This run uses the ASAP7 PDK with modified .lib files. The gates' delay, capacitance and power values were changed, so the results differ from those of the original ASAP7. The other PDK files (.lef, .gds, wire RC) are unchanged.

<file path="src/rtl/noc_pkg.sv">
// Shared NoC router definitions: flit/port codes, controller states and XY routing.
package noc_pkg;

  localparam int unsigned FLIT_TYPE_WIDTH = 2;
  localparam int unsigned PORT_WIDTH      = 3;
  localparam int unsigned COORD_WIDTH     = 2;
  localparam int unsigned STATE_WIDTH     = 2;

  typedef enum logic [FLIT_TYPE_WIDTH-1:0] {
    FLIT_BODY      = 2'b00,
    FLIT_HEAD      = 2'b01,
    FLIT_TAIL      = 2'b10,
    FLIT_HEAD_TAIL = 2'b11
  } flitType_t;

  typedef enum logic [PORT_WIDTH-1:0] {
    PORT_LOCAL = 3'd0,
    PORT_NORTH = 3'd1,
    PORT_EAST  = 3'd2,
    PORT_SOUTH = 3'd3,
    PORT_WEST  = 3'd4
  } port_t;

  typedef enum logic [STATE_WIDTH-1:0] {
    ST_IDLE    = 2'd0,
    ST_REQUEST = 2'd1,
    ST_FORWARD = 2'd2,
    ST_RELEASE = 2'd3
  } ipcState_t;

  // Destination field carried in the low nibble of a head flit.
  typedef struct packed {
    logic [COORD_WIDTH-1:0] destY;
    logic [COORD_WIDTH-1:0] destX;
  } dest_t;

  function automatic logic isHeadType(input flitType_t t);
    return (t == FLIT_HEAD) || (t == FLIT_HEAD_TAIL);
  endfunction

  function automatic logic isTailType(input flitType_t t);
    return (t == FLIT_TAIL) || (t == FLIT_HEAD_TAIL);
  endfunction

  // Dimension-ordered routing: X is resolved completely before Y.
  function automatic port_t xyRoute(input dest_t dest,
                                    input logic [COORD_WIDTH-1:0] routerX,
                                    input logic [COORD_WIDTH-1:0] routerY);
    if (dest.destX > routerX)      return PORT_EAST;
    else if (dest.destX < routerX) return PORT_WEST;
    else if (dest.destY > routerY) return PORT_SOUTH;
    else if (dest.destY < routerY) return PORT_NORTH;
    else                           return PORT_LOCAL;
  endfunction

endpackage

</file>
<file path="src/rtl/input_port_controller_if.sv">
// Link, switch-control and crossbar signals of one router input port.
interface input_port_controller_if #(
  parameter int unsigned DATA_WIDTH    = 8,
  parameter int unsigned REQUEST_WIDTH = 3
);
  logic [DATA_WIDTH-1:0]    in_data;
  logic                     in_valid;
  logic                     in_ready;
  logic                     routeReserveRequestValid;
  logic [REQUEST_WIDTH-1:0] routeReserveRequest;
  logic                     routeRelieve;
  logic                     routeReserveStatus;
  logic                     PortReserved;
  logic [DATA_WIDTH-1:0]    out_data;
  logic                     out_valid;
  logic                     out_ready;
  logic                     drop_err;

  // Controller side.
  modport master (
    input  in_data, in_valid, routeReserveStatus, PortReserved, out_ready,
    output in_ready, routeReserveRequestValid, routeReserveRequest, routeRelieve,
           out_data, out_valid, drop_err
  );

  // Upstream link, switch control and crossbar side.
  modport slave (
    output in_data, in_valid, routeReserveStatus, PortReserved, out_ready,
    input  in_ready, routeReserveRequestValid, routeReserveRequest, routeRelieve,
           out_data, out_valid, drop_err
  );
endinterface

</file>
<file path="src/rtl/flit_fifo.sv">
// Circular flit buffer; depth must be a power of two so the pointers wrap naturally.
module flit_fifo #(
  parameter int unsigned DATA_WIDTH = 8,
  parameter int unsigned FIFO_DEPTH = 4
) (
  input  logic                            clk,
  input  logic                            rst,
  input  logic                            push,
  input  logic                            pop,
  input  logic [DATA_WIDTH-1:0]           wrData,
  output logic [DATA_WIDTH-1:0]           rdData,
  output logic                            full,
  output logic                            empty,
  output logic [$clog2(FIFO_DEPTH):0]     count
);
  localparam int unsigned PTR_WIDTH = $clog2(FIFO_DEPTH);
  localparam int unsigned CNT_WIDTH = PTR_WIDTH + 1;

  logic [DATA_WIDTH-1:0] mem [FIFO_DEPTH];
  logic [PTR_WIDTH-1:0]  wrPtr;
  logic [PTR_WIDTH-1:0]  rdPtr;
  logic [CNT_WIDTH-1:0]  cnt;
  logic                  doPush;
  logic                  doPop;

  assign full   = (cnt == CNT_WIDTH'(FIFO_DEPTH));
  assign empty  = (cnt == '0);
  assign doPush = push && !full;
  assign doPop  = pop && !empty;
  assign rdData = mem[rdPtr];
  assign count  = cnt;

  // Storage carries no reset; validity is tracked by the count alone.
  always_ff @(posedge clk) begin
    if (doPush) mem[wrPtr] <= wrData;
  end

  always_ff @(posedge clk) begin
    if (!rst) begin
      wrPtr <= '0;
      rdPtr <= '0;
      cnt   <= '0;
    end else begin
      if (doPush) wrPtr <= wrPtr + PTR_WIDTH'(1);
      if (doPop)  rdPtr <= rdPtr + PTR_WIDTH'(1);
      if (doPush && !doPop)      cnt <= cnt + CNT_WIDTH'(1);
      else if (doPop && !doPush) cnt <= cnt - CNT_WIDTH'(1);
    end
  end

endmodule

</file>
<file path="src/rtl/input_port_controller.sv">
// Router input port: buffers flits, XY-routes each head flit, reserves a crossbar
// path from switch control, streams the packet and relieves the path after the tail.
module input_port_controller
  import noc_pkg::*;
#(
  parameter int unsigned DATA_WIDTH    = 8,
  parameter int unsigned FIFO_DEPTH    = 4,
  parameter int unsigned REQUEST_WIDTH = 3,
  parameter int unsigned ROUTER_X      = 0,
  parameter int unsigned ROUTER_Y      = 0
) (
  input logic                      clk,
  input logic                      rst,
  input_port_controller_if.master  bus
);

  ipcState_t                  state;
  logic [DATA_WIDTH-1:0]      headFlit;
  logic                       full;
  logic                       empty;
  logic [$clog2(FIFO_DEPTH):0] unusedFifoCount;
  flitType_t                  headType;
  dest_t                      headDest;
  port_t                      routePort;
  logic                       headIsHead;
  logic                       headIsTail;
  logic                       dropFlit;
  logic                       fwdValid;
  logic                       xfer;
  logic                       fifoPush;
  logic                       fifoPop;
  logic                       reqValid;
  logic [REQUEST_WIDTH-1:0]   reqPort;
  logic                       relieve;
  logic                       dropErr;
  logic                       unusedGrant;

  flit_fifo #(
    .DATA_WIDTH (DATA_WIDTH),
    .FIFO_DEPTH (FIFO_DEPTH)
  ) u_fifo (
    .clk    (clk),
    .rst    (rst),
    .push   (fifoPush),
    .pop    (fifoPop),
    .wrData (bus.in_data),
    .rdData (headFlit),
    .full   (full),
    .empty  (empty),
    .count  (unusedFifoCount)
  );

  assign headType   = flitType_t'(headFlit[DATA_WIDTH-1 -: FLIT_TYPE_WIDTH]);
  assign headDest   = dest_t'(headFlit[2*COORD_WIDTH-1:0]);
  assign headIsHead = isHeadType(headType);
  assign headIsTail = isTailType(headType);
  assign routePort  = xyRoute(headDest, COORD_WIDTH'(ROUTER_X), COORD_WIDTH'(ROUTER_Y));

  // Grant pulse is informational; PortReserved alone gates forwarding.
  assign unusedGrant = bus.routeReserveStatus;

  // Stray body/tail flits at a packet boundary are discarded without a request.
  assign dropFlit = (state == ST_IDLE) && !empty && !headIsHead;
  // Forward valid depends only on registered state, never on out_ready.
  assign fwdValid = (state == ST_FORWARD) && !empty;
  assign xfer     = fwdValid && bus.out_ready;
  assign fifoPush = bus.in_valid && !full;
  assign fifoPop  = xfer || dropFlit;

  assign bus.in_ready                 = !full;
  assign bus.out_data                 = headFlit;
  assign bus.out_valid                = fwdValid;
  assign bus.routeReserveRequestValid = reqValid;
  assign bus.routeReserveRequest      = reqPort;
  assign bus.routeRelieve             = relieve;
  assign bus.drop_err                 = dropErr;

  // Controller FSM; the request port is only loaded on leaving IDLE, so it
  // stays frozen through REQUEST, FORWARD and RELEASE.
  always_ff @(posedge clk) begin
    if (!rst) begin
      state    <= ST_IDLE;
      reqValid <= 1'b0;
      reqPort  <= '0;
      relieve  <= 1'b0;
      dropErr  <= 1'b0;
    end else begin
      relieve <= 1'b0;
      dropErr <= 1'b0;
      unique case (state)
        ST_IDLE: begin
          if (!empty) begin
            if (headIsHead) begin
              reqPort  <= REQUEST_WIDTH'(routePort);
              reqValid <= 1'b1;
              state    <= ST_REQUEST;
            end else begin
              dropErr <= 1'b1;
            end
          end
        end
        ST_REQUEST: begin
          if (bus.PortReserved) state <= ST_FORWARD;
        end
        ST_FORWARD: begin
          if (xfer && headIsTail) begin
            reqValid <= 1'b0;
            relieve  <= 1'b1;
            state    <= ST_RELEASE;
          end
        end
        ST_RELEASE: begin
          // One idle cycle follows so switch control can clear its busy flag.
          state <= ST_IDLE;
        end
        default: state <= ST_IDLE;
      endcase
    end
  end

endmodule

</file>
<file path="src/flat_wrapper.sv">
// flat-port wrapper written by rule: the top's interface ports become plain ports
module input_port_controller_flat import noc_pkg::*;
#(
  parameter int unsigned DATA_WIDTH    = 8,
  parameter int unsigned FIFO_DEPTH    = 4,
  parameter int unsigned REQUEST_WIDTH = 3,
  parameter int unsigned ROUTER_X      = 0,
  parameter int unsigned ROUTER_Y      = 0
)
  (clk, rst, bus_in_data, bus_in_valid, bus_routeReserveStatus, bus_PortReserved, bus_out_ready, bus_in_ready, bus_routeReserveRequestValid, bus_routeReserveRequest, bus_routeRelieve, bus_out_data, bus_out_valid, bus_drop_err);
  input_port_controller_if #(.DATA_WIDTH(DATA_WIDTH), .REQUEST_WIDTH(REQUEST_WIDTH)) bus_i ();
  input logic clk;
  input logic rst;
  input wire logic [$bits(bus_i.in_data)-1:0] bus_in_data;
  input wire logic [$bits(bus_i.in_valid)-1:0] bus_in_valid;
  input wire logic [$bits(bus_i.routeReserveStatus)-1:0] bus_routeReserveStatus;
  input wire logic [$bits(bus_i.PortReserved)-1:0] bus_PortReserved;
  input wire logic [$bits(bus_i.out_ready)-1:0] bus_out_ready;
  output wire logic [$bits(bus_i.in_ready)-1:0] bus_in_ready;
  output wire logic [$bits(bus_i.routeReserveRequestValid)-1:0] bus_routeReserveRequestValid;
  output wire logic [$bits(bus_i.routeReserveRequest)-1:0] bus_routeReserveRequest;
  output wire logic [$bits(bus_i.routeRelieve)-1:0] bus_routeRelieve;
  output wire logic [$bits(bus_i.out_data)-1:0] bus_out_data;
  output wire logic [$bits(bus_i.out_valid)-1:0] bus_out_valid;
  output wire logic [$bits(bus_i.drop_err)-1:0] bus_drop_err;
  assign bus_i.in_data = bus_in_data;
  assign bus_i.in_valid = bus_in_valid;
  assign bus_i.routeReserveStatus = bus_routeReserveStatus;
  assign bus_i.PortReserved = bus_PortReserved;
  assign bus_i.out_ready = bus_out_ready;
  assign bus_in_ready = bus_i.in_ready;
  assign bus_routeReserveRequestValid = bus_i.routeReserveRequestValid;
  assign bus_routeReserveRequest = bus_i.routeReserveRequest;
  assign bus_routeRelieve = bus_i.routeRelieve;
  assign bus_out_data = bus_i.out_data;
  assign bus_out_valid = bus_i.out_valid;
  assign bus_drop_err = bus_i.drop_err;
  input_port_controller #(.DATA_WIDTH(DATA_WIDTH), .FIFO_DEPTH(FIFO_DEPTH), .REQUEST_WIDTH(REQUEST_WIDTH), .ROUTER_X(ROUTER_X), .ROUTER_Y(ROUTER_Y)) u_core (.clk(clk), .rst(rst), .bus(bus_i));
endmodule
</file>
<file path="config.mk">
export PLATFORM = asap7
export DESIGN_NAME = input_port_controller_flat
export DESIGN_NICKNAME = d
export VERILOG_FILES = /design/src/rtl/noc_pkg.sv /design/src/rtl/input_port_controller_if.sv /design/src/rtl/flit_fifo.sv /design/src/rtl/input_port_controller.sv /design/src/flat_wrapper.sv
export SDC_FILE = /design/constraint.sdc
export NUM_CORES = 1
export LEC_CHECK = 0
export BUFFER_PORTS_ARGS = -buffer_cell BUFx2_ASAP7_75t_R
export CAP_MARGIN = 5
export CORE_MARGIN = 3
export CORE_UTILIZATION = 51
export CORNER = TC
export DETAILED_ROUTE_END_ITERATION = 10
export HOLD_SLACK_MARGIN = 6.0
export PLACE_DENSITY_LB_ADDON = 0.05
export SYNTH_ARGS = -nofsm -noshare
export SYNTH_HDL_FRONTEND = slang
export SYNTH_HIERARCHICAL = 1
export SYNTH_MINIMUM_KEEP_SIZE = 0
export SYNTH_SLANG_ARGS = --single-unit
export TC_NLDM_LIB_FILES = /design/modified/asap7sc7p5t_AO_RVT_TT_nldm_211120.lib /design/modified/asap7sc7p5t_INVBUF_RVT_TT_nldm_220122.lib /design/modified/asap7sc7p5t_OA_RVT_TT_nldm_211120.lib /design/modified/asap7sc7p5t_SIMPLE_RVT_TT_nldm_211120.lib /design/modified/asap7sc7p5t_SEQ_RVT_TT_nldm_220123.lib
</file>
<file path="constraint.sdc">
# times in ps, capacitances in fF
create_clock -name clk -period 870 [get_ports clk]
set_clock_uncertainty 5 [all_clocks]
set_input_delay 87 -clock clk [delete_from_list [all_inputs] [get_ports clk]]
set_output_delay 87 -clock clk [all_outputs]
set_load 0.5 [all_outputs]
</file>
<file path="asap7_excerpts/config.mk">
# From asap7/config.mk (excerpt)
# A value set with ?= is a default, which the design's own settings replace.
export DONT_USE_CELLS          = *x1p*_ASAP7* *xp*_ASAP7*
export DONT_USE_CELLS          += SDF* ICG*
export IO_PLACER_H             ?= M4
export IO_PLACER_V             ?= M5
export PLACE_DENSITY ?= 0.60
export MIN_ROUTING_LAYER       ?= M2
export MIN_CLK_ROUTING_LAYER   ?= M4
export MAX_ROUTING_LAYER       ?= M7
</file>
<file path="asap7_excerpts/tech.lef">
# From asap7/lef/asap7_tech_1x_201209.lef (excerpt)
LAYER M2
  TYPE ROUTING ;
  DIRECTION HORIZONTAL ;
  WIDTH 0.018 ;
  PITCH 0.045 0.036 ;
END M2
LAYER M3
  TYPE ROUTING ;
  DIRECTION VERTICAL ;
  PITCH 0.036 ;
  WIDTH 0.018 ;
END M3
LAYER M4
  TYPE ROUTING ;
  DIRECTION HORIZONTAL ;
  PITCH 0.048 ;
  WIDTH 0.024 ;
END M4
LAYER M5
  TYPE ROUTING ;
  DIRECTION VERTICAL ;
  PITCH 0.048 ;
  WIDTH 0.024 ;
END M5
LAYER M6
  TYPE ROUTING ;
  DIRECTION HORIZONTAL ;
  PITCH 0.064 ;
  WIDTH 0.032 ;
END M6
LAYER M7
  TYPE ROUTING ;
  DIRECTION VERTICAL ;
  PITCH 0.064 ;
  WIDTH 0.032 ;
  TYPE ROUTING ;
  DIRECTION VERTICAL ;
END M7
# From asap7/lef/asap7sc7p5t_28_R_1x_220121a.lef (excerpt)
SITE asap7sc7p5t
  CLASS CORE ;
  SIZE 0.054 BY 0.270 ;
END asap7sc7p5t
</file>
<file path="asap7_excerpts/setRC.tcl">
# From asap7/setRC.tcl (excerpt)
# Resistance in kohm and capacitance in fF, per um of wire. Final timing uses extracted values instead.
set_layer_rc -layer M2 -resistance 4.62311E-02 -capacitance 1.84542E-01
set_layer_rc -layer M3 -resistance 3.63251E-02 -capacitance 1.53955E-01
set_layer_rc -layer M4 -resistance 2.03083E-02 -capacitance 1.89434E-01
set_layer_rc -layer M5 -resistance 1.93005E-02 -capacitance 1.71593E-01
set_layer_rc -layer M6 -resistance 1.18619E-02 -capacitance 1.76146E-01
set_layer_rc -layer M7 -resistance 1.25311E-02 -capacitance 1.47030E-01
set_wire_rc -signal -resistance 3.23151E-02 -capacitance 1.73323E-01
set_wire_rc -clock -resistance 5.13971E-02 -capacitance 1.44549E-01
</file>
<file path="asap7_excerpts/modified/cells.lib">
/* modified .lib (not the original values) */
/* Excerpt of the modified library that the flow read. It holds, for a selection of cell families,
   the type with the most instances after synthesis of the first run. Some cells of the worst setup
   path after synthesis of the first run are included. Some of that path's arcs have their delay
   table, with only the index points near the path's slews and loads. Where several tables fit an
   arc's edges, the slowest sets its delay; tables that set no delay on this path are left out.
   Further tables are examples, with their first few index points only. Units and nominal
   conditions, the same in each file, are given once. Everything else is left out. */
/* /design/modified/asap7sc7p5t_AO_RVT_TT_nldm_211120.lib (modified) */
library (asap7sc7p5t_AO_RVT_TT_nldm_211120) {
  delay_model : table_lookup;
  capacitive_load_unit (1,ff);
  leakage_power_unit : "1pW";
  time_unit : "1ps";
  voltage_unit : "1V";
  input_threshold_pct_fall : 50;
  input_threshold_pct_rise : 50;
  nom_voltage : 0.7;
  output_threshold_pct_fall : 50;
  output_threshold_pct_rise : 50;
  slew_lower_threshold_pct_fall : 10;
  slew_lower_threshold_pct_rise : 10;
  slew_upper_threshold_pct_fall : 90;
  slew_upper_threshold_pct_rise : 90;
  lu_table_template (delay_template_7x7_x1) {
    variable_1 : input_net_transition;
    variable_2 : total_output_net_capacitance;
  }
  power_lut_template (power_template_7x7_x1) {
    variable_1 : input_transition_time;
    variable_2 : total_output_net_capacitance;
  }
  cell (AO21x1_ASAP7_75t_R) {
    area : 0.08748;
    leakage_power () {
      value : 58.2398;
    }
    pin (Y) {
      direction : output;
      function : "(A1 * A2) + (B)";
      internal_power () {
        related_pin : "B";
        when : "(!A1 * !A2)";
        rise_power (power_template_7x7_x1) {
          index_1 ("5, 10, 20");
          index_2 ("0.72, 1.44");
          values ( \
            "0.068729, 0.0714857", \
            "0.0659002, 0.0685012", \
            "0.0631285, 0.0653206" \
          );
        }
      }
    }
    pin (A1) {
      direction : input;
      capacitance : 0.472621;
      rise_capacitance : 0.472621;
      fall_capacitance : 0.465357;
    }
    pin (A2) {
      direction : input;
      capacitance : 0.484517;
      rise_capacitance : 0.484517;
      fall_capacitance : 0.484168;
    }
    pin (B) {
      direction : input;
      capacitance : 0.485126;
      rise_capacitance : 0.479833;
      fall_capacitance : 0.485126;
    }
  }
  cell (AOI21x1_ASAP7_75t_R) {
    area : 0.11664;
    pin (Y) {
      direction : output;
      function : "(!A1 * !B) + (!A2 * !B)";
      timing () {
        related_pin : "A1";
        timing_sense : negative_unate;
        timing_type : combinational;
        cell_fall (delay_template_7x7_x1) {
          index_1 ("10, 20");
          index_2 ("1.44, 2.88");
          values ( \
            "9.69382, 13.1617", \
            "12.3473, 15.9531" \
          );
        }
      }
    }
    pin (A1) {
      direction : input;
      capacitance : 0.945642;
      rise_capacitance : 0.934005;
      fall_capacitance : 0.945642;
    }
    pin (A2) {
      direction : input;
      capacitance : 0.818796;
      rise_capacitance : 0.818796;
      fall_capacitance : 0.818095;
    }
    pin (B) {
      direction : input;
      capacitance : 0.964215;
      rise_capacitance : 0.964215;
      fall_capacitance : 0.96254;
    }
  }
}
/* /design/modified/asap7sc7p5t_INVBUF_RVT_TT_nldm_220122.lib (modified) */
library (asap7sc7p5t_INVBUF_RVT_TT_nldm_211120) {
  lu_table_template (delay_template_7x7_x1) {
    variable_1 : input_net_transition;
    variable_2 : total_output_net_capacitance;
  }
  cell (BUFx2_ASAP7_75t_R) {
    area : 0.0729;
    leakage_power () {
      value : 141.883;
    }
    pin (Y) {
      direction : output;
      function : "A";
      timing () {
        related_pin : "A";
        timing_sense : positive_unate;
        timing_type : combinational;
        cell_rise (delay_template_7x7_x1) {
          index_1 ("10, 20");
          index_2 ("2.88, 5.76");
          values ( \
            "18.8898, 24.1238", \
            "21.6878, 26.8048" \
          );
        }
      }
    }
    pin (A) {
      direction : input;
      capacitance : 0.55565;
      rise_capacitance : 0.55565;
      fall_capacitance : 0.555599;
    }
  }
  cell (INVx1_ASAP7_75t_R) {
    area : 0.04374;
    leakage_power () {
      value : 35.8112;
    }
    pin (Y) {
      direction : output;
      function : "!A";
      timing () {
        related_pin : "A";
        timing_sense : negative_unate;
        timing_type : combinational;
        cell_fall (delay_template_7x7_x1) {
          index_1 ("20, 40, 80, 160");
          index_2 ("0.72, 1.44");
          values ( \
            "9.70186, 12.8393", \
            "12.7382, 17.1097", \
            "16.6632, 22.7692", \
            "21.6178, 29.9893" \
          );
        }
      }
    }
    pin (A) {
      direction : input;
      capacitance : 0.613729;
      rise_capacitance : 0.613729;
      fall_capacitance : 0.613451;
    }
  }
}
/* /design/modified/asap7sc7p5t_OA_RVT_TT_nldm_211120.lib (modified) */
library (asap7sc7p5t_OA_RVT_TT_nldm_211120) {
  lu_table_template (delay_template_7x7_x1) {
    variable_1 : input_net_transition;
    variable_2 : total_output_net_capacitance;
  }
  cell (OA211x2_ASAP7_75t_R) {
    area : 0.11664;
    leakage_power () {
      value : 136.264;
    }
    pin (Y) {
      direction : output;
      function : "(A1 * B * C) + (A2 * B * C)";
    }
    pin (A1) {
      direction : input;
      capacitance : 0.444164;
      rise_capacitance : 0.439642;
      fall_capacitance : 0.444164;
    }
    pin (A2) {
      direction : input;
      capacitance : 0.470386;
      rise_capacitance : 0.470152;
      fall_capacitance : 0.470386;
    }
    pin (B) {
      direction : input;
      capacitance : 0.358369;
      rise_capacitance : 0.358369;
      fall_capacitance : 0.35267;
    }
    pin (C) {
      direction : input;
      capacitance : 0.368053;
      rise_capacitance : 0.368053;
      fall_capacitance : 0.360229;
    }
  }
  cell (OA21x2_ASAP7_75t_R) {
    area : 0.10206;
    pin (Y) {
      direction : output;
      function : "(A1 * B) + (A2 * B)";
      timing () {
        related_pin : "A2";
        timing_sense : positive_unate;
        timing_type : combinational;
        cell_fall (delay_template_7x7_x1) {
          index_1 ("5, 10, 20");
          index_2 ("1.44, 2.88, 5.76");
          values ( \
            "35.8619, 41.0764, 49.7441", \
            "37.9203, 43.1517, 51.7978", \
            "42.6777, 47.9072, 56.5753" \
          );
        }
      }
    }
    pin (A1) {
      direction : input;
      capacitance : 0.504762;
      rise_capacitance : 0.497902;
      fall_capacitance : 0.504762;
    }
    pin (A2) {
      direction : input;
      capacitance : 0.532251;
      rise_capacitance : 0.531371;
      fall_capacitance : 0.532251;
    }
    pin (B) {
      direction : input;
      capacitance : 0.521115;
      rise_capacitance : 0.521115;
      fall_capacitance : 0.514251;
    }
  }
}
/* /design/modified/asap7sc7p5t_SIMPLE_RVT_TT_nldm_211120.lib (modified) */
library (asap7sc7p5t_SIMPLE_RVT_TT_nldm_211120) {
  lu_table_template (delay_template_7x7_x1) {
    variable_1 : input_net_transition;
    variable_2 : total_output_net_capacitance;
  }
  power_lut_template (power_template_7x7_x1) {
    variable_1 : input_transition_time;
    variable_2 : total_output_net_capacitance;
  }
  cell (AND3x1_ASAP7_75t_R) {
    area : 0.08748;
    leakage_power () {
      value : 89.6764;
    }
    pin (Y) {
      direction : output;
      function : "(A * B * C)";
      timing () {
        related_pin : "C";
        timing_sense : positive_unate;
        timing_type : combinational;
        cell_fall (delay_template_7x7_x1) {
          index_1 ("10, 20");
          index_2 ("0.72, 1.44");
          values ( \
            "14.5008, 16.7886", \
            "17.4183, 19.6993" \
          );
        }
      }
      internal_power () {
        related_pin : "C";
        rise_power (power_template_7x7_x1) {
          index_1 ("5, 10");
          index_2 ("0.72, 1.44, 2.88");
          values ( \
            "0.0596129, 0.0622133, 0.0650082", \
            "0.0576526, 0.0601338, 0.0629455" \
          );
        }
      }
    }
    pin (A) {
      direction : input;
      capacitance : 0.401033;
      rise_capacitance : 0.400589;
      fall_capacitance : 0.401033;
    }
    pin (B) {
      direction : input;
      capacitance : 0.37605;
      rise_capacitance : 0.37605;
      fall_capacitance : 0.367949;
    }
    pin (C) {
      direction : input;
      capacitance : 0.375557;
      rise_capacitance : 0.375557;
      fall_capacitance : 0.366708;
    }
  }
  cell (FAx1_ASAP7_75t_R) {
    area : 0.20412;
    leakage_power () {
      value : 133.679;
    }
    pin (CON) {
      direction : output;
      function : "(!A * !B) + (!A * !CI) + (!B * !CI)";
      timing () {
        related_pin : "CI";
        timing_sense : negative_unate;
        timing_type : combinational;
        when : "(!A * B)";
        cell_rise (delay_template_7x7_x1) {
          index_1 ("10, 20");
          index_2 ("1.44, 2.88");
          values ( \
            "35.4523, 51.1121", \
            "39.7064, 55.3448" \
          );
        }
      }
    }
    pin (SN) {
      direction : output;
      function : "(A * B * !CI) + (A * !B * CI) + (!A * B * CI) + (!A * !B * !CI)";
    }
    pin (A) {
      direction : input;
      capacitance : 1.8635;
      rise_capacitance : 1.85976;
      fall_capacitance : 1.8635;
    }
    pin (B) {
      direction : input;
      capacitance : 2.03664;
      rise_capacitance : 2.03578;
      fall_capacitance : 2.03664;
    }
    pin (CI) {
      direction : input;
      capacitance : 1.52435;
      rise_capacitance : 1.52215;
      fall_capacitance : 1.52435;
    }
  }
  cell (NAND2x1_ASAP7_75t_R) {
    area : 0.08748;
    leakage_power () {
      value : 76.6378;
    }
    pin (Y) {
      direction : output;
      function : "(!A) + (!B)";
      timing () {
        related_pin : "A";
        timing_sense : negative_unate;
        timing_type : combinational;
        cell_rise (delay_template_7x7_x1) {
          index_1 ("5, 10");
          index_2 ("0.72, 1.44, 2.88");
          values ( \
            "11.1035, 14.2752, 20.4614", \
            "12.939, 16.2148, 22.3803" \
          );
        }
      }
    }
    pin (A) {
      direction : input;
      capacitance : 0.81195;
      rise_capacitance : 0.81195;
      fall_capacitance : 0.782256;
    }
    pin (B) {
      direction : input;
      capacitance : 0.812071;
      rise_capacitance : 0.810851;
      fall_capacitance : 0.812071;
    }
  }
  cell (NOR2x1_ASAP7_75t_R) {
    area : 0.08748;
    leakage_power () {
      value : 69.7534;
    }
    pin (Y) {
      direction : output;
      function : "(!A * !B)";
      timing () {
        related_pin : "B";
        timing_sense : negative_unate;
        timing_type : combinational;
        cell_rise (delay_template_7x7_x1) {
          index_1 ("10, 20");
          index_2 ("0.72, 1.44");
          values ( \
            "12.6275, 16.5482", \
            "15.9613, 20.5728" \
          );
        }
      }
    }
    pin (A) {
      direction : input;
      capacitance : 0.811102;
      rise_capacitance : 0.780632;
      fall_capacitance : 0.811102;
    }
    pin (B) {
      direction : input;
      capacitance : 0.823916;
      rise_capacitance : 0.823916;
      fall_capacitance : 0.821915;
    }
  }
  cell (OR4x1_ASAP7_75t_R) {
    area : 0.10206;
    leakage_power () {
      value : 63.0671;
    }
    pin (Y) {
      direction : output;
      function : "(A) + (B) + (C) + (D)";
      timing () {
        related_pin : "B";
        timing_sense : positive_unate;
        timing_type : combinational;
        cell_fall (delay_template_7x7_x1) {
          index_1 ("5, 10");
          index_2 ("0.72, 1.44");
          values ( \
            "53.2239, 59.5298", \
            "54.8006, 61.1227" \
          );
        }
      }
    }
    pin (A) {
      direction : input;
      capacitance : 0.465016;
      rise_capacitance : 0.465016;
      fall_capacitance : 0.462148;
    }
    pin (B) {
      direction : input;
      capacitance : 0.430447;
      rise_capacitance : 0.422038;
      fall_capacitance : 0.430447;
    }
    pin (C) {
      direction : input;
      capacitance : 0.427266;
      rise_capacitance : 0.418883;
      fall_capacitance : 0.427266;
    }
    pin (D) {
      direction : input;
      capacitance : 0.442441;
      rise_capacitance : 0.432738;
      fall_capacitance : 0.442441;
    }
  }
  cell (TIELOx1_ASAP7_75t_R) {
    area : 0.04374;
    leakage_power () {
      value : 1.5397;
    }
    pin (L) {
      direction : output;
      function : "0";
    }
  }
  cell (XNOR2x2_ASAP7_75t_R) {
    area : 0.16038;
    leakage_power () {
      value : 134.826;
    }
    pin (Y) {
      direction : output;
      function : "(A * B) + (!A * !B)";
      timing () {
        related_pin : "A";
        timing_sense : positive_unate;
        timing_type : combinational;
        when : "B";
        cell_rise (delay_template_7x7_x1) {
          index_1 ("5, 10, 20");
          index_2 ("1.44, 2.88");
          values ( \
            "23.9082, 27.943", \
            "25.1688, 29.2031", \
            "27.6232, 31.6442" \
          );
        }
      }
    }
    pin (A) {
      direction : input;
      capacitance : 0.81703;
      rise_capacitance : 0.81345;
      fall_capacitance : 0.81703;
    }
    pin (B) {
      direction : input;
      capacitance : 0.789892;
      rise_capacitance : 0.789892;
      fall_capacitance : 0.702047;
    }
  }
}
/* /design/modified/asap7sc7p5t_SEQ_RVT_TT_nldm_220123.lib (modified) */
library (asap7sc7p5t_SEQ_RVT_TT_nldm_220123) {
  lu_table_template (delay_template_7x7) {
    variable_1 : input_net_transition;
    variable_2 : total_output_net_capacitance;
  }
  power_lut_template (passive_power_template_7x1) {
    variable_1 : input_transition_time;
  }
  cell (DFFHQNx1_ASAP7_75t_R) {
    area : 0.2916;
    leakage_power () {
      value : 121.761;
    }
    pin (QN) {
      direction : output;
      function : "IQN";
      timing () {
        related_pin : "CLK";
        timing_sense : non_unate;
        timing_type : rising_edge;
        cell_fall (delay_template_7x7) {
          index_1 ("5, 10, 20");
          index_2 ("2.88, 5.76");
          values ( \
            "53.0504, 64.2341", \
            "54.6148, 65.7988", \
            "57.5589, 68.7457" \
          );
        }
      }
    }
    pin (CLK) {
      direction : input;
      capacitance : 0.365547;
      rise_capacitance : 0.36534;
      fall_capacitance : 0.365547;
      internal_power () {
        when : "(!D * !QN)";
        fall_power (passive_power_template_7x1) {
          index_1 ("5, 10");
          values ( \
            "0.614006, 0.610333" \
          );
        }
      }
    }
    pin (D) {
      direction : input;
      capacitance : 0.430293;
      rise_capacitance : 0.430293;
      fall_capacitance : 0.427894;
    }
    ff (IQN,IQNN) {
      clocked_on : "CLK";
      next_state : "!D";
    }
  }
}
</file>
Results with the modified .lib:
Word-level counts from Yosys, hierarchy flattened
Memories as Yosys holds them, arrays and structs flattened. A register that Yosys moved wholly into a read port is not among the register bits.
Cells that the tools add are included.
{"block": "op_classes", "n_eq_ne": 11, "muxes": 19, "add_sub_neg": 4, "bitwise": 3, "magnitude_cmp": 2, "n_reduce_logical": 27}
{"cell": "$mux 2", "n": 7}
{"cell": "$logic_and 1x1->1", "n": 10}
{"cell": "$mux 3", "n": 3}
{"cell": "$eq 2x2->1 const B", "n": 4}
{"cell": "$pmux 2 s4", "n": 1}
{"cell": "$reduce_and 4->1", "n": 2}
{"cell": "$mux 1", "n": 7}
{"cell": "$ne 2x2->1 const B", "n": 3}
{"cell": "$logic_not 1->1", "n": 5}
{"cell": "$add 2x1->2 const B", "n": 2}
{"cell": "$eq 2x1->1 const B", "n": 2}
{"cell": "$gt 2x1->1 const B", "n": 2}
{"cell": "$reduce_bool 2->1", "n": 2}
{"cell": "$add 3x1->3 const B", "n": 1}
{"cell": "$eq 3x3->1 const B", "n": 1}
{"cell": "$logic_not 3->1", "n": 1}
{"cell": "$logic_or 1x1->1", "n": 3}
{"cell": "$not 1->1", "n": 3}
{"cell": "$reduce_and 3->1", "n": 1}
{"cell": "$reduce_or 3->1", "n": 1}
{"cell": "$sub 3x1->3 const B", "n": 1}
{"cell": "$logic_not 2->1", "n": 1}
{"cell": "$ne 2x1->1 const B", "n": 1}
{"cell": "$pmux 1 s2", "n": 1}
{"cell": "$reduce_and 2->1", "n": 1}
{"block": "totals", "inputBits": 14, "word_cells": 75, "mem_count": 1, "output_inout_bits": 16, "register_bits": 15, "ram_bits": 32}
{"memory": "u_core.u_fifo.mem", "depth": 4, "width": 8, "read_ports": 1, "rd_clocked_by_memory_dff": 1, "write_ports": 1, "line": "flit_fifo.sv:19", "text": "logic [DATA_WIDTH-1:0] mem [FIFO_DEPTH];"}

Longest topological paths before layout
Gate-level depths: netlist of the first run.
{"block": "depth", "ltp_word": 9, "ltp_mapped": 14, "depth_no_buf": 12}

By module
Netlist of the first run, hierarchy kept.
{"module": "flit_fifo", "n_inst": 1, "area_each_um2": 29.364, "seq_area_each_um2": 11.956, "cells_per_inst": 242}
{"module": "input_port_controller", "n_inst": 1, "area_each_um2": 5.249, "seq_area_each_um2": 2.041, "cells_per_inst": 48}

Worst setup path after synthesis of the first run
OpenSTA, ideal clock, no wires.
{"block": "synth_path", "path_kind": "register to register", "start": "register (tool-made name)", "end": "register u_core.u_fifo.cnt[2] (netlist: u_core/u_fifo/count[2])", "t_arrival_ps": 407.4, "path_buffers": 2, "slack_ps": 451.6, "required_time_ps": 859.0, "stages_incl_launch_ff": 14, "synth_period_minus_slack_ps": 418.4, "setup_time_ps": 6.0, "cell_sequence": "DFFHQNx1 > BUFx2 > OA211x2 > AO21x1 > NOR2x1 > AO21x1 > AND3x1 > BUFx2 > AOI21x1 > FAx1 > INVx1 > AND3x1 > OR4x1 > OA21x2"}
{"element": "end signal, assigned", "line": "flit_fifo.sv:46", "text": "if (doPush && !doPop) cnt <= cnt + CNT_WIDTH'(1);"}
{"element": "end signal, assigned", "line": "flit_fifo.sv:47", "text": "else if (doPop && !doPush) cnt <= cnt - CNT_WIDTH'(1);"}
{"element": "end, declared", "line": "flit_fifo.sv:22", "text": "logic [CNT_WIDTH-1:0] cnt;"}

Cells and area after synthesis of the first run, for the excerpt's cell types
{"lib_cell": "DFFHQNx1", "n": 48, "area_um2": 13.997}
{"lib_cell": "INVx1", "n": 42, "area_um2": 1.837}
{"lib_cell": "AO21x1", "n": 41, "area_um2": 3.587}
{"lib_cell": "AND3x1", "n": 28, "area_um2": 2.449}
{"lib_cell": "NOR2x1", "n": 22, "area_um2": 1.925}
{"lib_cell": "NAND2x1", "n": 17, "area_um2": 1.487}
{"lib_cell": "BUFx2", "n": 17, "area_um2": 1.239}
{"lib_cell": "OA211x2", "n": 15, "area_um2": 1.750}
{"lib_cell": "OA21x2", "n": 12, "area_um2": 1.225}
{"lib_cell": "OR4x1", "n": 3, "area_um2": 0.306}
{"lib_cell": "FAx1", "n": 1, "area_um2": 0.204}
{"lib_cell": "XNOR2x2", "n": 1, "area_um2": 0.160}
{"lib_cell": "AOI21x1", "n": 1, "area_um2": 0.117}
{"lib_cell": "TIELOx1", "n": 1, "area_um2": 0.044}
{"lib_cell": "other types (14)", "n": 41, "area_um2": 4.287}
{"lib_cell": "total", "n": 290, "area_um2": 34.613}

Slew, load and delay along the worst setup path after synthesis of the first run
OpenSTA, ideal clock, no wires.
{"block": "synth_launch", "path_kind": "register to register", "launch_clock_arrival_ps": 0.0}
{"lib_cell": "DFFHQNx1", "arc": "CLK->QN", "edges": "rise->fall", "input_transition_ps": 0.0, "fanout": 5, "load_cap_fF": 3.29, "arc_delay_ps": 53.1, "out_arrival_ps": 53.1}
{"lib_cell": "BUFx2", "arc": "A->Y", "edges": "fall->fall", "input_transition_ps": 33.8, "fanout": 10, "load_cap_fF": 6.75, "arc_delay_ps": 32.6, "out_arrival_ps": 85.7}
{"lib_cell": "OA211x2", "arc": "A2->Y", "edges": "fall->fall", "input_transition_ps": 23.2, "fanout": 1, "load_cap_fF": 0.49, "arc_delay_ps": 51.7, "out_arrival_ps": 137.3}
{"lib_cell": "AO21x1", "arc": "B->Y", "edges": "fall->fall", "input_transition_ps": 18.6, "fanout": 3, "load_cap_fF": 1.69, "arc_delay_ps": 23.4, "out_arrival_ps": 160.8}
{"lib_cell": "NOR2x1", "arc": "B->Y", "edges": "fall->rise", "input_transition_ps": 13.7, "fanout": 2, "load_cap_fF": 0.86, "arc_delay_ps": 14.7, "out_arrival_ps": 175.4}
{"lib_cell": "AO21x1", "arc": "B->Y", "edges": "rise->rise", "input_transition_ps": 17.8, "fanout": 1, "load_cap_fF": 0.38, "arc_delay_ps": 13.6, "out_arrival_ps": 189.0}
{"lib_cell": "AND3x1", "arc": "C->Y", "edges": "rise->rise", "input_transition_ps": 6.9, "fanout": 1, "load_cap_fF": 0.56, "arc_delay_ps": 19.4, "out_arrival_ps": 208.4}
{"lib_cell": "BUFx2", "arc": "A->Y", "edges": "rise->rise", "input_transition_ps": 10.2, "fanout": 7, "load_cap_fF": 4.23, "arc_delay_ps": 21.4, "out_arrival_ps": 229.8}
{"lib_cell": "AOI21x1", "arc": "A1->Y", "edges": "rise->fall", "input_transition_ps": 19.1, "fanout": 1, "load_cap_fF": 1.52, "arc_delay_ps": 12.3, "out_arrival_ps": 242.1}
{"lib_cell": "FAx1", "arc": "CI->CON", "edges": "fall->rise", "input_transition_ps": 17.0, "fanout": 4, "load_cap_fF": 1.75, "arc_delay_ps": 41.8, "out_arrival_ps": 283.9}
{"lib_cell": "INVx1", "arc": "A->Y", "edges": "rise->fall", "input_transition_ps": 76.5, "fanout": 2, "load_cap_fF": 0.74, "arc_delay_ps": 16.5, "out_arrival_ps": 300.4}
{"lib_cell": "AND3x1", "arc": "C->Y", "edges": "fall->fall", "input_transition_ps": 19.5, "fanout": 1, "load_cap_fF": 0.43, "arc_delay_ps": 16.4, "out_arrival_ps": 316.8}
{"lib_cell": "OR4x1", "arc": "B->Y", "edges": "fall->fall", "input_transition_ps": 5.7, "fanout": 1, "load_cap_fF": 0.53, "arc_delay_ps": 51.8, "out_arrival_ps": 368.6}
{"lib_cell": "OA21x2", "arc": "A2->Y", "edges": "fall->fall", "input_transition_ps": 19.7, "fanout": 1, "load_cap_fF": 0.43, "arc_delay_ps": 38.8, "out_arrival_ps": 407.4}
{"block": "synth_capture", "t_arrival_ps": 407.4, "required_time_ps": 859.0, "slack_ps": 451.6}

Results with the modified .lib:
==> summary.md, run 1 <==
| Metric | Value |
|---|---|
| # rows | 29 |
| Clk sink count | 48 |
| Share of cells above drive strength 1 | ~29% |
| Final slew viol count | 0 |
| Chip height | approximately 14 um |
| Ant diodes | 0 |
| Required time at the worst-slack endpoint | roughly 910 ps |
| Cell Pwr Density | roughly 8000 nW/um2 |
| Routed Antenna Nets | 0 |
| Unrepaired setup endpoints after global routing | no |
| Vias in the first global route | 1,962 |
| Root buffer cell | BUFx2 |
| Die Footprint | 202 um2 |
| Yosys warns | 34 |
| Final Cycle Share | between 60% and 70% |
| Hold_sp | bus_in_data[5] |
| DR iter-0 viols | 31 |
| Max_cap viols | 0 |
| Initial core utilization | a little over half |
| DP Area | around 36 um2 |
| First-pass GRT wire length | ~970 um |
| Fin area | around 37 um2 |
| Final WL | 616 um |
| Max Freq | between 1.5 and 2 GHz |
| # fillers | about 390 |
| Overall routing resource usage | around 3.7% |
| Mapped Avg Cell Area | around 0.12 um2 |
| Leakage | a little over 20 nW |
| Post-CTS Setup Bufs | 0 |
| Final Hold Fails | 0 |
| Crit start category | flip-flop |
| Resize count post-CTS | 0 |
| Post-synth design cell area | 34.5 um2 |
| Final setup fails | 0 |
| Multi-input gate area | between 15 and 20 um2 |
| R2R Setup Slk | 341 ps |
| Post-CTS Hold Fix Bufs | 0 |
| Placer Congestion | 0.520 |
| Post-DP HPWL | 453 um |
| Register area | ~14 um2 |
| Worst Reg2Reg Path Length in Cells | 11 |
| Tmin final | around 530 ps |
| Avg WL per Cell | between 1.5 and 2 um |
| CP max FO | 32 |
| Via density | between 6 and 7 |
| Status | completed |
| Total gr overflow | 0 |
| Slew @ Worst Pin | approximately 210 ps |
| Floorplan core area | around 64 um2 |
| Cells after Synth | about 290 |
| DR DRC count | 0 |
| Hold Crit Endpoint | u_core/u_fifo/mem[3][5]$_DFFE_PP_ |
| Port bufs | 27 |
| I/O Pins | 30 |
| Area Growth Syn to Fin | 6.80% |
| Worst hold stages | 2 |
| Worst-Skew Late Latency | ~47 ps |
| H-tree depth | 2 |
| Clk buf depth | 2 |
| Via count | 2,225 |
| Critical Path End Type | flip-flop |
| Setup TNS | 0 ps |
| Reg-to-reg endpoint | u_core/u_fifo/count[2]$_SDFFE_PN0P_ |
| Pin count of the biggest net entering global routing | 33 |
| Critical setup path kind | flip-flop to flip-flop |
| Die W | around 14 um |
| Total chip power | ~0.3 mW |
| Num CTS Buffers | 5 |
| Worst-path clk slew | around 35 ps |
| Slew headroom | ~33% |
| Pre-antenna DRT Iters | 4 |
| Peak supply drop | 1.37 mV |
| Syn Nets | a little over 300 |
| Nets@finish | between 300 and 400 |
| Hold crit path type | input port to flip-flop |
| Worst EP arrival | approximately 570 ps |
| CTS tree | built |
-- metrics by stage --
step / hold WS, ps / worst slack (ps) / utilization [%] / instances
finish: 49.7 / 341 / 57.8 / 356
detailed placement: 51.0 / 346 / 56.5 / 348
floorplan: 49.6 / 452 / - / 288
global route: 46.7 / 322 / 57.8 / 356
CTS: 49.7 / 342 / 57.8 / 356
global placement: 50.8 / 351 / 56.5 / 348
-- layout by cell type, fill, tap and decap left out, types with 10 or more instances in the layout --
cell type / instances
DFFHQNx1: 48
AO21x1: 41
INVx1: 40
BUFx2: 32
AND3x1: 28
NOR2x1: 22
NAND2x1: 17
OA211x2: 15
OA21x2: 12
AND2x2: 10
-- where the power goes --
| group | internal (mW) | switching, mW | total, mW | leakage, nW |
|---|---|---|---|---|
| registers | 0.126 | 0.0229 | 0.149 | 5.78 |
| clock network | 0.00898 | 0.0180 | 0.0270 | 0.905 |
| logic | 0.0601 | 0.0593 | 0.119 | 14.1 |
| total | 0.195 | 0.100 | 0.296 | 20.8 |
-- per-layer routing --
layer | track usage (%) | wire length, um | share of wire, %
M5 | 1.25 | 26 | 4.2
M7 | 0 | 0 | 0
M6 | 0 | 0 | 0
M3 | 6.02 | 242 | 39
M4 | 1.99 | 56 | 9.1
M2 | 9.10 | 290 | 47
-- worst max-delay path by stage --
stage                     slack, ps  depth (start not counted)                                  end
final                           341                         11  u_core/u_fifo/count[2]$_SDFFE_PN0P_
after global routing            322                         11  u_core/u_fifo/count[2]$_SDFFE_PN0P_
after CTS                       342                         11  u_core/u_fifo/count[2]$_SDFFE_PN0P_
after detailed placement        346                         11  u_core/u_fifo/count[2]$_SDFFE_PN0P_
after global placement          351                         11  u_core/u_fifo/count[2]$_SDFFE_PN0P_
after floorplan                 452                         13  u_core/u_fifo/count[2]$_SDFFE_PN0P_
-- sequential cells by signal (all words and copies together), names as in the netlist, named ones only --
register / cells
u_core/u_fifo/rdPtr: 2
u_core/bus.routeReserveRequest: 2
u_core/bus.drop_err: 1
u_core/u_fifo/count: 3
u_core/u_fifo/wrPtr: 2
u_core/state: 2
u_core/bus.routeRelieve: 1
u_core/bus.routeReserveRequestValid: 1
u_core/u_fifo/mem: 32
-- critical path, stage by stage (launching register included) --
cell and delay (ps):
DFFHQNx1 125, OA211x2 102, AO21x1 27, NOR2x1 18
AO21x1 15, AND3x1 37, AOI21x1 17, FAx1 47
INVx1 19, AND3x1 17, OR4x1 53, OA21x2 39
-- area by class of cell --
type | count | area share (%)
multi-input combinational | 171 | 44.7
sequential | 48 | 38.0
inverter | 43 | 5.22
clock buffer | 7 | 1.86
tie | 1 | 0.119
timing repair buffer | 27 | 5.34
clock inverter | 1 | 0.237
tap | 58 | 4.59
Power figures use the tool's default switching activity.
==> inputs of run 2 (changes only) <==
==> constraint.sdc (replaced) <==
# times in ps, capacitances in fF
create_clock -name clk -period 527 [get_ports clk]
set_clock_uncertainty 5 [all_clocks]
set_input_delay 52.7 -clock clk [delete_from_list [all_inputs] [get_ports clk]]
set_output_delay 52.7 -clock clk [all_outputs]
set_load 0.5 [all_outputs]
Results with the modified .lib:
==> summary.md, run 2 (synthesis results as in run 1) <==
| Metric | Value |
|---|---|
| Status | completed (unchanged) |
| CP max stage delay | 54 ps (was 125 ps) |
| Clk buf depth | 2 (unchanged) |
| Nets@finish | 313 (was 312) |
| Routed Antenna Nets | 0 (unchanged) |
| Required time at the worst-slack endpoint | 567 ps (was 908 ps) |
| First-pass GRT wire length | 991 um (was 965 um) |
| Root buffer cell | BUFx2 (unchanged) |
| Largest register by flop count | u_core/u_fifo/mem (unchanged) |
| Via density | 6.28 (was 6.25) |
| DR DRC count | 0 (unchanged) |
| Chip height | 14.2 um (unchanged) |
| Wire length on M4 | 63 um (was 56 um) |
| Setup WS pre-CTS | 90.4 ps (was 346 ps) |
| Ant diodes | 0 (unchanged) |
| Via count | 2,237 (was 2,225) |
| Vias in the first global route | 2,023 (was 1,962) |
| Unrepaired setup endpoints after global routing | no (unchanged) |
| Pre-antenna DRT Iters | 4 (unchanged) |
| Post-CTS Hold Fix Bufs | 0 (unchanged) |
| Num CTS Buffers | 5 (unchanged) |
| Die W | 14.2 um (unchanged) |
| Port bufs | 27 (unchanged) |
| Overall routing resource usage | 3.79% (was 3.73%) |
| Share of cells above drive strength 1 | 28.9% (unchanged) |
| Setup TNS | 0 ps (unchanged) |
| Final Hold Fails | 0 (unchanged) |
| Area Growth Syn to Fin | 6.59% (was 6.80%) |
| Critical Path End Type | flip-flop (unchanged) |
| Final WL | 628 um (was 616 um) |
| Worst EP arrival | 479 ps (was 567 ps) |
| Critical setup path kind | flip-flop to flip-flop (unchanged) |
| Max Freq | 2.28 GHz (was 1.89 GHz) |
| Leakage | 20.9 nW (was 20.8 nW) |
| Total chip power | 0.482 mW (was 0.296 mW) |
| M2 GRT Util | 9.53% (was 9.10%) |
| Total gr overflow | 0 (unchanged) |
| Gr busiest metal | M2 (unchanged) |
| GR Layer Usage M3 | 6.02% (unchanged) |
| Peak supply drop | 2.41 mV (was 1.37 mV) |
| Final Cycle Share | 83.2% (was 60.9%) |
| Max reg flops | 32 (unchanged) |
| Final slew viol count | 0 (unchanged) |
| Worst path cell trace | BUFx6f, NAND2x1, OA211x2, AO21x1, NOR2x1, AO21x1, AND3x1, AOI21x1, FAx1, INVx1, AND3x1, OR4x1, OA21x2 (was OA211x2, AO21x1, NOR2x1, AO21x1, AND3x1, AOI21x1, FAx1, INVx1, AND3x1, OR4x1, OA21x2) |
| Routed length on M3 | 249 um (was 242 um) |
| Floorplan core area | 63.8 um2 (unchanged) |
| Hold crit path type | input port to flip-flop (unchanged) |
| Slowest CP cell | OA211x2 (was DFFHQNx1) |
| Most frequent cells in the layout | 48 x DFFHQNx1, 41 x AO21x1, 40 x INVx1 (unchanged) |
| CP delay by family, top | compound AO/OA/AOI/OAI gates (unchanged) |
| R2R Setup Slk | 88 ps (was 341 ps) |
| Worst-Skew Late Latency | 45 ps (was 47 ps) |
| # rows | 29 (unchanged) |
| Placer Congestion | 0.527 (was 0.520) |
| Setup WS post-layout | 88.5 ps (was 341 ps) |
| Cell Pwr Density | 13,100 nW/um2 (was 8020 nW/um2) |
| Final core occ | 57.6% (was 57.8%) |
| Slew headroom | 68.5% (was 33.5%) |
| GR Layer Usage M4 | 2.05% (was 1.99%) |
| Final setup fails | 0 (unchanged) |
| Crit start category | flip-flop (unchanged) |
| Post-DP HPWL | 461 um (was 453 um) |
| Avg WL per Cell | 1.76 um (was 1.73 um) |
| CTS tree | built (unchanged) |
| Tmin final | 439 ps (was 529 ps) |
| Commonest non-fill, non-tap cell in the layout | DFFHQNx1 (unchanged) |
| Max_cap viols | 0 (unchanged) |
| CP max FO | 32 (unchanged) |
| Resize count post-CTS | 0 (unchanged) |
| Post-CTS Setup Bufs | 0 (unchanged) |
| M2 wire length | 295 um (was 290 um) |
| DR iter-0 viols | 35 (was 31) |
| I/O Pins | 30 (unchanged) |
| Worst-path clk slew | 30 ps (was 35 ps) |
| Pin count of the biggest net entering global routing | 33 (unchanged) |
| Initial core utilization | 54.1% (unchanged) |
| Slew @ Worst Pin | 101 ps (was 213 ps) |
| Buf/Inv on CP | 2 (was 1) |
| Hold_sp | bus_in_data[6] (was bus_in_data[5]) |
| Die Footprint | 202 um2 (unchanged) |
| H-tree depth | 2 (unchanged) |
| Clk sink count | 48 (unchanged) |
==> run 2: cell count changes in the layout (fill, tap and decap cells not counted) <==
cell / delta
BUFx4f: +1
INVx4: -1
BUFx2: +1
BUFx10: -1
BUFx6f: +1
BUFx5: -1
==> run 2: path summary, 6_finish.rpt <==
check                                                      endpoint  cells after the start
worst max-delay path            u_core/u_fifo/count[2]$_SDFFE_PN0P_                     13
worst min-delay path              u_core/u_fifo/mem[3][6]$_DFFE_PP_                      2
worst max register to register  u_core/u_fifo/count[2]$_SDFFE_PN0P_                     13
worst min register to register    u_core/u_fifo/mem[2][2]$_DFFE_PP_                      2
==> run 2: report_power, final <==
group	leakage, nW	switching (mW)	internal (mW)
registers	5.78	0.0360	0.209
clock network	0.568	0.0281	0.00951
logic	14.5	0.101	0.0993
total	20.9	0.165	0.318
==> run 2: cell type report <==
class / instances / area [um2]
Clock buffer: 7 / 0.554
Fill cell: 376 / 27.0
Inverter: 43 / 1.92
Multi-Input combinational cell: 171 / 16.5
Sequential cell: 48 / 14.0
Tap cell: 58 / 1.69
Tie cell: 1 / 0.0437
Timing Repair Buffer: 28 / 2.11
==> run 2: through the flow <==
stage / instance area (um2) / hold WS [ps] / std cells
4_1_cts: 36.8 / 16.4 / 356
3_3_place_gp: 36.2 / 51.0 / 349
6_report: 36.8 / 18.6 / 356
3_5_place_dp: 36.2 / 51.0 / 349
5_1_grt: 36.8 / 14.4 / 356
2_1_floorplan: 34.5 / 49.6 / 288
==> run 2: metal layers <==
metal,part of all wire [%],up-vias
M1,-,952
M2,47,1190
M3,40,79
M4,10,16
M5,3.3,0
M6,0,0
M7,0,-
==> inputs of run 3 (changes only) <==
==> constraint.sdc (replaced) <==
# times in ps, capacitances in fF
create_clock -name clk -period 410 [get_ports clk]
set_clock_uncertainty 5 [all_clocks]
set_input_delay 41 -clock clk [delete_from_list [all_inputs] [get_ports clk]]
set_output_delay 41 -clock clk [all_outputs]
set_load 0.5 [all_outputs]
Results with the modified .lib:
==> summary.md, run 3 (synthesis results as in run 1) <==
| Metric | Value |
|---|---|
| Placer Congestion | 0.531 (was 0.527) |
| Final WL | 633 um (was 628 um) |
| Chip height | 14.2 um (unchanged) |
| Share of cells above drive strength 1 | 33.0% (was 28.9%) |
| Routed Antenna Nets | 0 (unchanged) |
| Nets@finish | 326 (was 313) |
| Via count | 2,286 (was 2,237) |
| Unrepaired setup endpoints after global routing | yes (was no) |
| Crit start category | flip-flop (unchanged) |
| Top sig layer | M5 (unchanged) |
| M2 wire length | 296 um (was 295 um) |
| Commonest non-fill, non-tap cell in the layout | DFFHQNx1 (unchanged) |
| Total chip power | 0.652 mW (was 0.482 mW) |
| R2R Setup Slk | 9 ps (was 88 ps) |
| Die Footprint | 202 um2 (unchanged) |
| Area Growth Syn to Fin | 11.3% (was 6.59%) |
| Clk buf depth | 2 (unchanged) |
| Final Hold Fails | 0 (unchanged) |
| H-tree depth | 2 (unchanged) |
| Hold_sp | rst (was bus_in_data[6]) |
| Setup TNS | 0 ps (unchanged) |
| Cell-internal power | 0.433 mW (was 0.318 mW) |
| Leakage | 23.2 nW (was 20.9 nW) |
| Avg WL per Cell | 1.71 um (was 1.76 um) |
| Floorplan core area | 63.8 um2 (unchanged) |
| Slew @ Worst Pin | 101 ps (about the same) |
| DR DRC count | 0 (unchanged) |
| Max_cap viols | 0 (unchanged) |
| Worst Reg2Reg Path Length in Cells | 12 (was 13) |
| Cell Pwr Density | 17,000 nW/um2 (was 13,100 nW/um2) |
| Worst-path clk slew | 34 ps (was 30 ps) |
| CTS tree | built (unchanged) |
| Slew headroom | 68.4% (was 68.5%) |
| Comb pwr share | 41.0% (was 41.5%) |
| Via density | 6.18 (was 6.28) |
| Overall routing resource usage | 3.86% (was 3.79%) |
| Setup WS post-layout | 9.03 ps (was 88.5 ps) |
| Die W | 14.2 um (unchanged) |
| Hold Crit Endpoint | u_core/u_fifo/count[1]$_SDFFE_PN0P_ (was u_core/u_fifo/mem[3][6]$_DFFE_PP_) |
| Port bufs | 27 (unchanged) |
| # rows | 29 (unchanged) |
| DR iter-0 viols | 56 (was 35) |
| Final Cycle Share | 97.8% (was 83.2%) |
| Root buffer cell | BUFx2 (unchanged) |
| Clk sink count | 48 (unchanged) |
| # fillers | 377 (was 376) |
| Final slew viol count | 0 (unchanged) |
| Ant diodes | 0 (unchanged) |
| Required time at the worst-slack endpoint | 450 ps (was 567 ps) |
| Status | completed (unchanged) |
| Pre-antenna DRT Iters | 2 (was 4) |
| Max Freq | 2.49 GHz (was 2.28 GHz) |
| Critical setup path kind | flip-flop to flip-flop (unchanged) |
| Switching part of the total power | 33.5% (was 34.2%) |
| Wire length on M4 | 59 um (was 63 um) |
| CP max FO | 4 (was 32) |
| Part of the power in registers | 48.1% (was 50.7%) |
| Pin count of the biggest net entering global routing | 19 (was 33) |
| Clk pwr share | 10.9% (was 7.8%) |
| Vias in the first global route | 2,093 (was 2,023) |
| Worst EP arrival | 441 ps (was 479 ps) |
| Total gr overflow | 0 (unchanged) |
| Worst-Skew Late Latency | 47 ps (was 45 ps) |
| Post-DP HPWL | 469 um (was 461 um) |
| I/O Pins | 30 (unchanged) |
| Final setup fails | 0 (unchanged) |
| First-pass GRT wire length | 1010 um (was 991 um) |
| Num CTS Buffers | 5 (unchanged) |
| Initial core utilization | 54.1% (unchanged) |
| Hold Slack | 11.2 ps (was 18.6 ps) |
| Max reg flops | 32 (unchanged) |
| Routed length on M3 | 254 um (was 249 um) |
| Psw | 0.218 mW (was 0.165 mW) |
| Tmin final | 401 ps (was 439 ps) |
| Hold crit path type | input port to flip-flop (unchanged) |
| Most frequent cells in the layout | 46 x DFFHQNx1, 41 x AO21x1, 40 x BUFx2, 40 x INVx1, 27 x AND3x1 (was 48 x DFFHQNx1, 41 x AO21x1, 40 x INVx1) |
| Reg-to-reg endpoint | u_core/u_fifo/count[2]$_SDFFE_PN0P_ (unchanged) |
| Largest register by flop count | u_core/u_fifo/mem (unchanged) |
| Peak supply drop | 3.22 mV (was 2.41 mV) |
| Worst hold stages | 2 (unchanged) |
| Critical Path End Type | flip-flop (unchanged) |
| Setup WS pre-CTS | 3.19 ps (was 90.4 ps) |
[run 3: cell types whose count changed in the layout (fill, tap and decap cells not counted), moves of 2 or more]
cell / change
BUFx2: +7
DFFHQNx2: +2
BUFx3: +6
DFFHQNx1: -2
[run 3: per-layer routing]
metal	vias up	GRT usage, %
M7	-	0
M5	0	1.13
M2	1210	9.37
M3	79	6.43
M1	979	-
M4	18	1.97
M6	0	0
[run 3: power by group through the flow]
stage,clock network [mW],logic [mW],registers (mW)
after floorplan,0,0.239,0.311
after global placement,0,0.263,0.321
after detailed placement,0,0.265,0.321
after CTS,0.0724,0.268,0.313
after global routing,0.0759,0.288,0.318
final,0.0712,0.267,0.313
[run 3: worst max-delay path, stage by stage (launching register included)]
cell,delay (ps)
DFFHQNx1,62
NAND2x1,13
OA211x2,56
AO21x1,25
NOR2x1,16
AO21x1,15
AND3x4,24
AOI21x1,11
FAx1,49
INVx1,18
AND3x1,17
OR4x1,49
OA21x2,38
[run 3: worst max-delay path by stage]
stage               startpoint                                  end  slack, ps  depth (start not counted)
floorplan            flip-flop  u_core/u_fifo/count[2]$_SDFFE_PN0P_          2                         13
finish               flip-flop  u_core/u_fifo/count[2]$_SDFFE_PN0P_          9                         12
global placement     flip-flop  u_core/u_fifo/count[2]$_SDFFE_PN0P_         10                         12
detailed placement   flip-flop  u_core/u_fifo/count[2]$_SDFFE_PN0P_          3                         12
CTS                  flip-flop  u_core/u_fifo/count[2]$_SDFFE_PN0P_          7                         12
global route         flip-flop  u_core/u_fifo/count[2]$_SDFFE_PN0P_         -4                         12
[run 3: cell type report]
class                   instances  area [um2]  share of cell area (%)
multi-input cells             171        16.6                    43.2
flip-flops and latches         48        14.0                    36.5
repair buffers                 41        3.08                    8.00
inverters                      43        1.92                    5.01
well taps                      58        1.69                    4.40
clock buffers                   7        1.01                    2.62
clock inverters                 1      0.0729                   0.190
tie cells                       1      0.0437                   0.114
[run 3: per-stage QoR]
stage	utilization, %	cells	area [um2]
2_1_floorplan	-	288	34.6
3_3_place_gp	57.2	353	36.5
3_5_place_dp	57.2	353	36.5
4_1_cts	60.0	370	38.3
5_1_grt	60.2	370	38.4
6_report	60.2	370	38.4
[run 3: repair_timing]
| item | in CTS | in global routing |
|---|---|---|
| resized for setup | 0 | 4 |
| setup endpoints to repair | 1 | 1 |
| pin swaps | 0 | 5 |
| hold buffers | 8 | 0 |
| setup buffers | 1 | 0 |
| hold endpoints to repair | 14 | 0 |
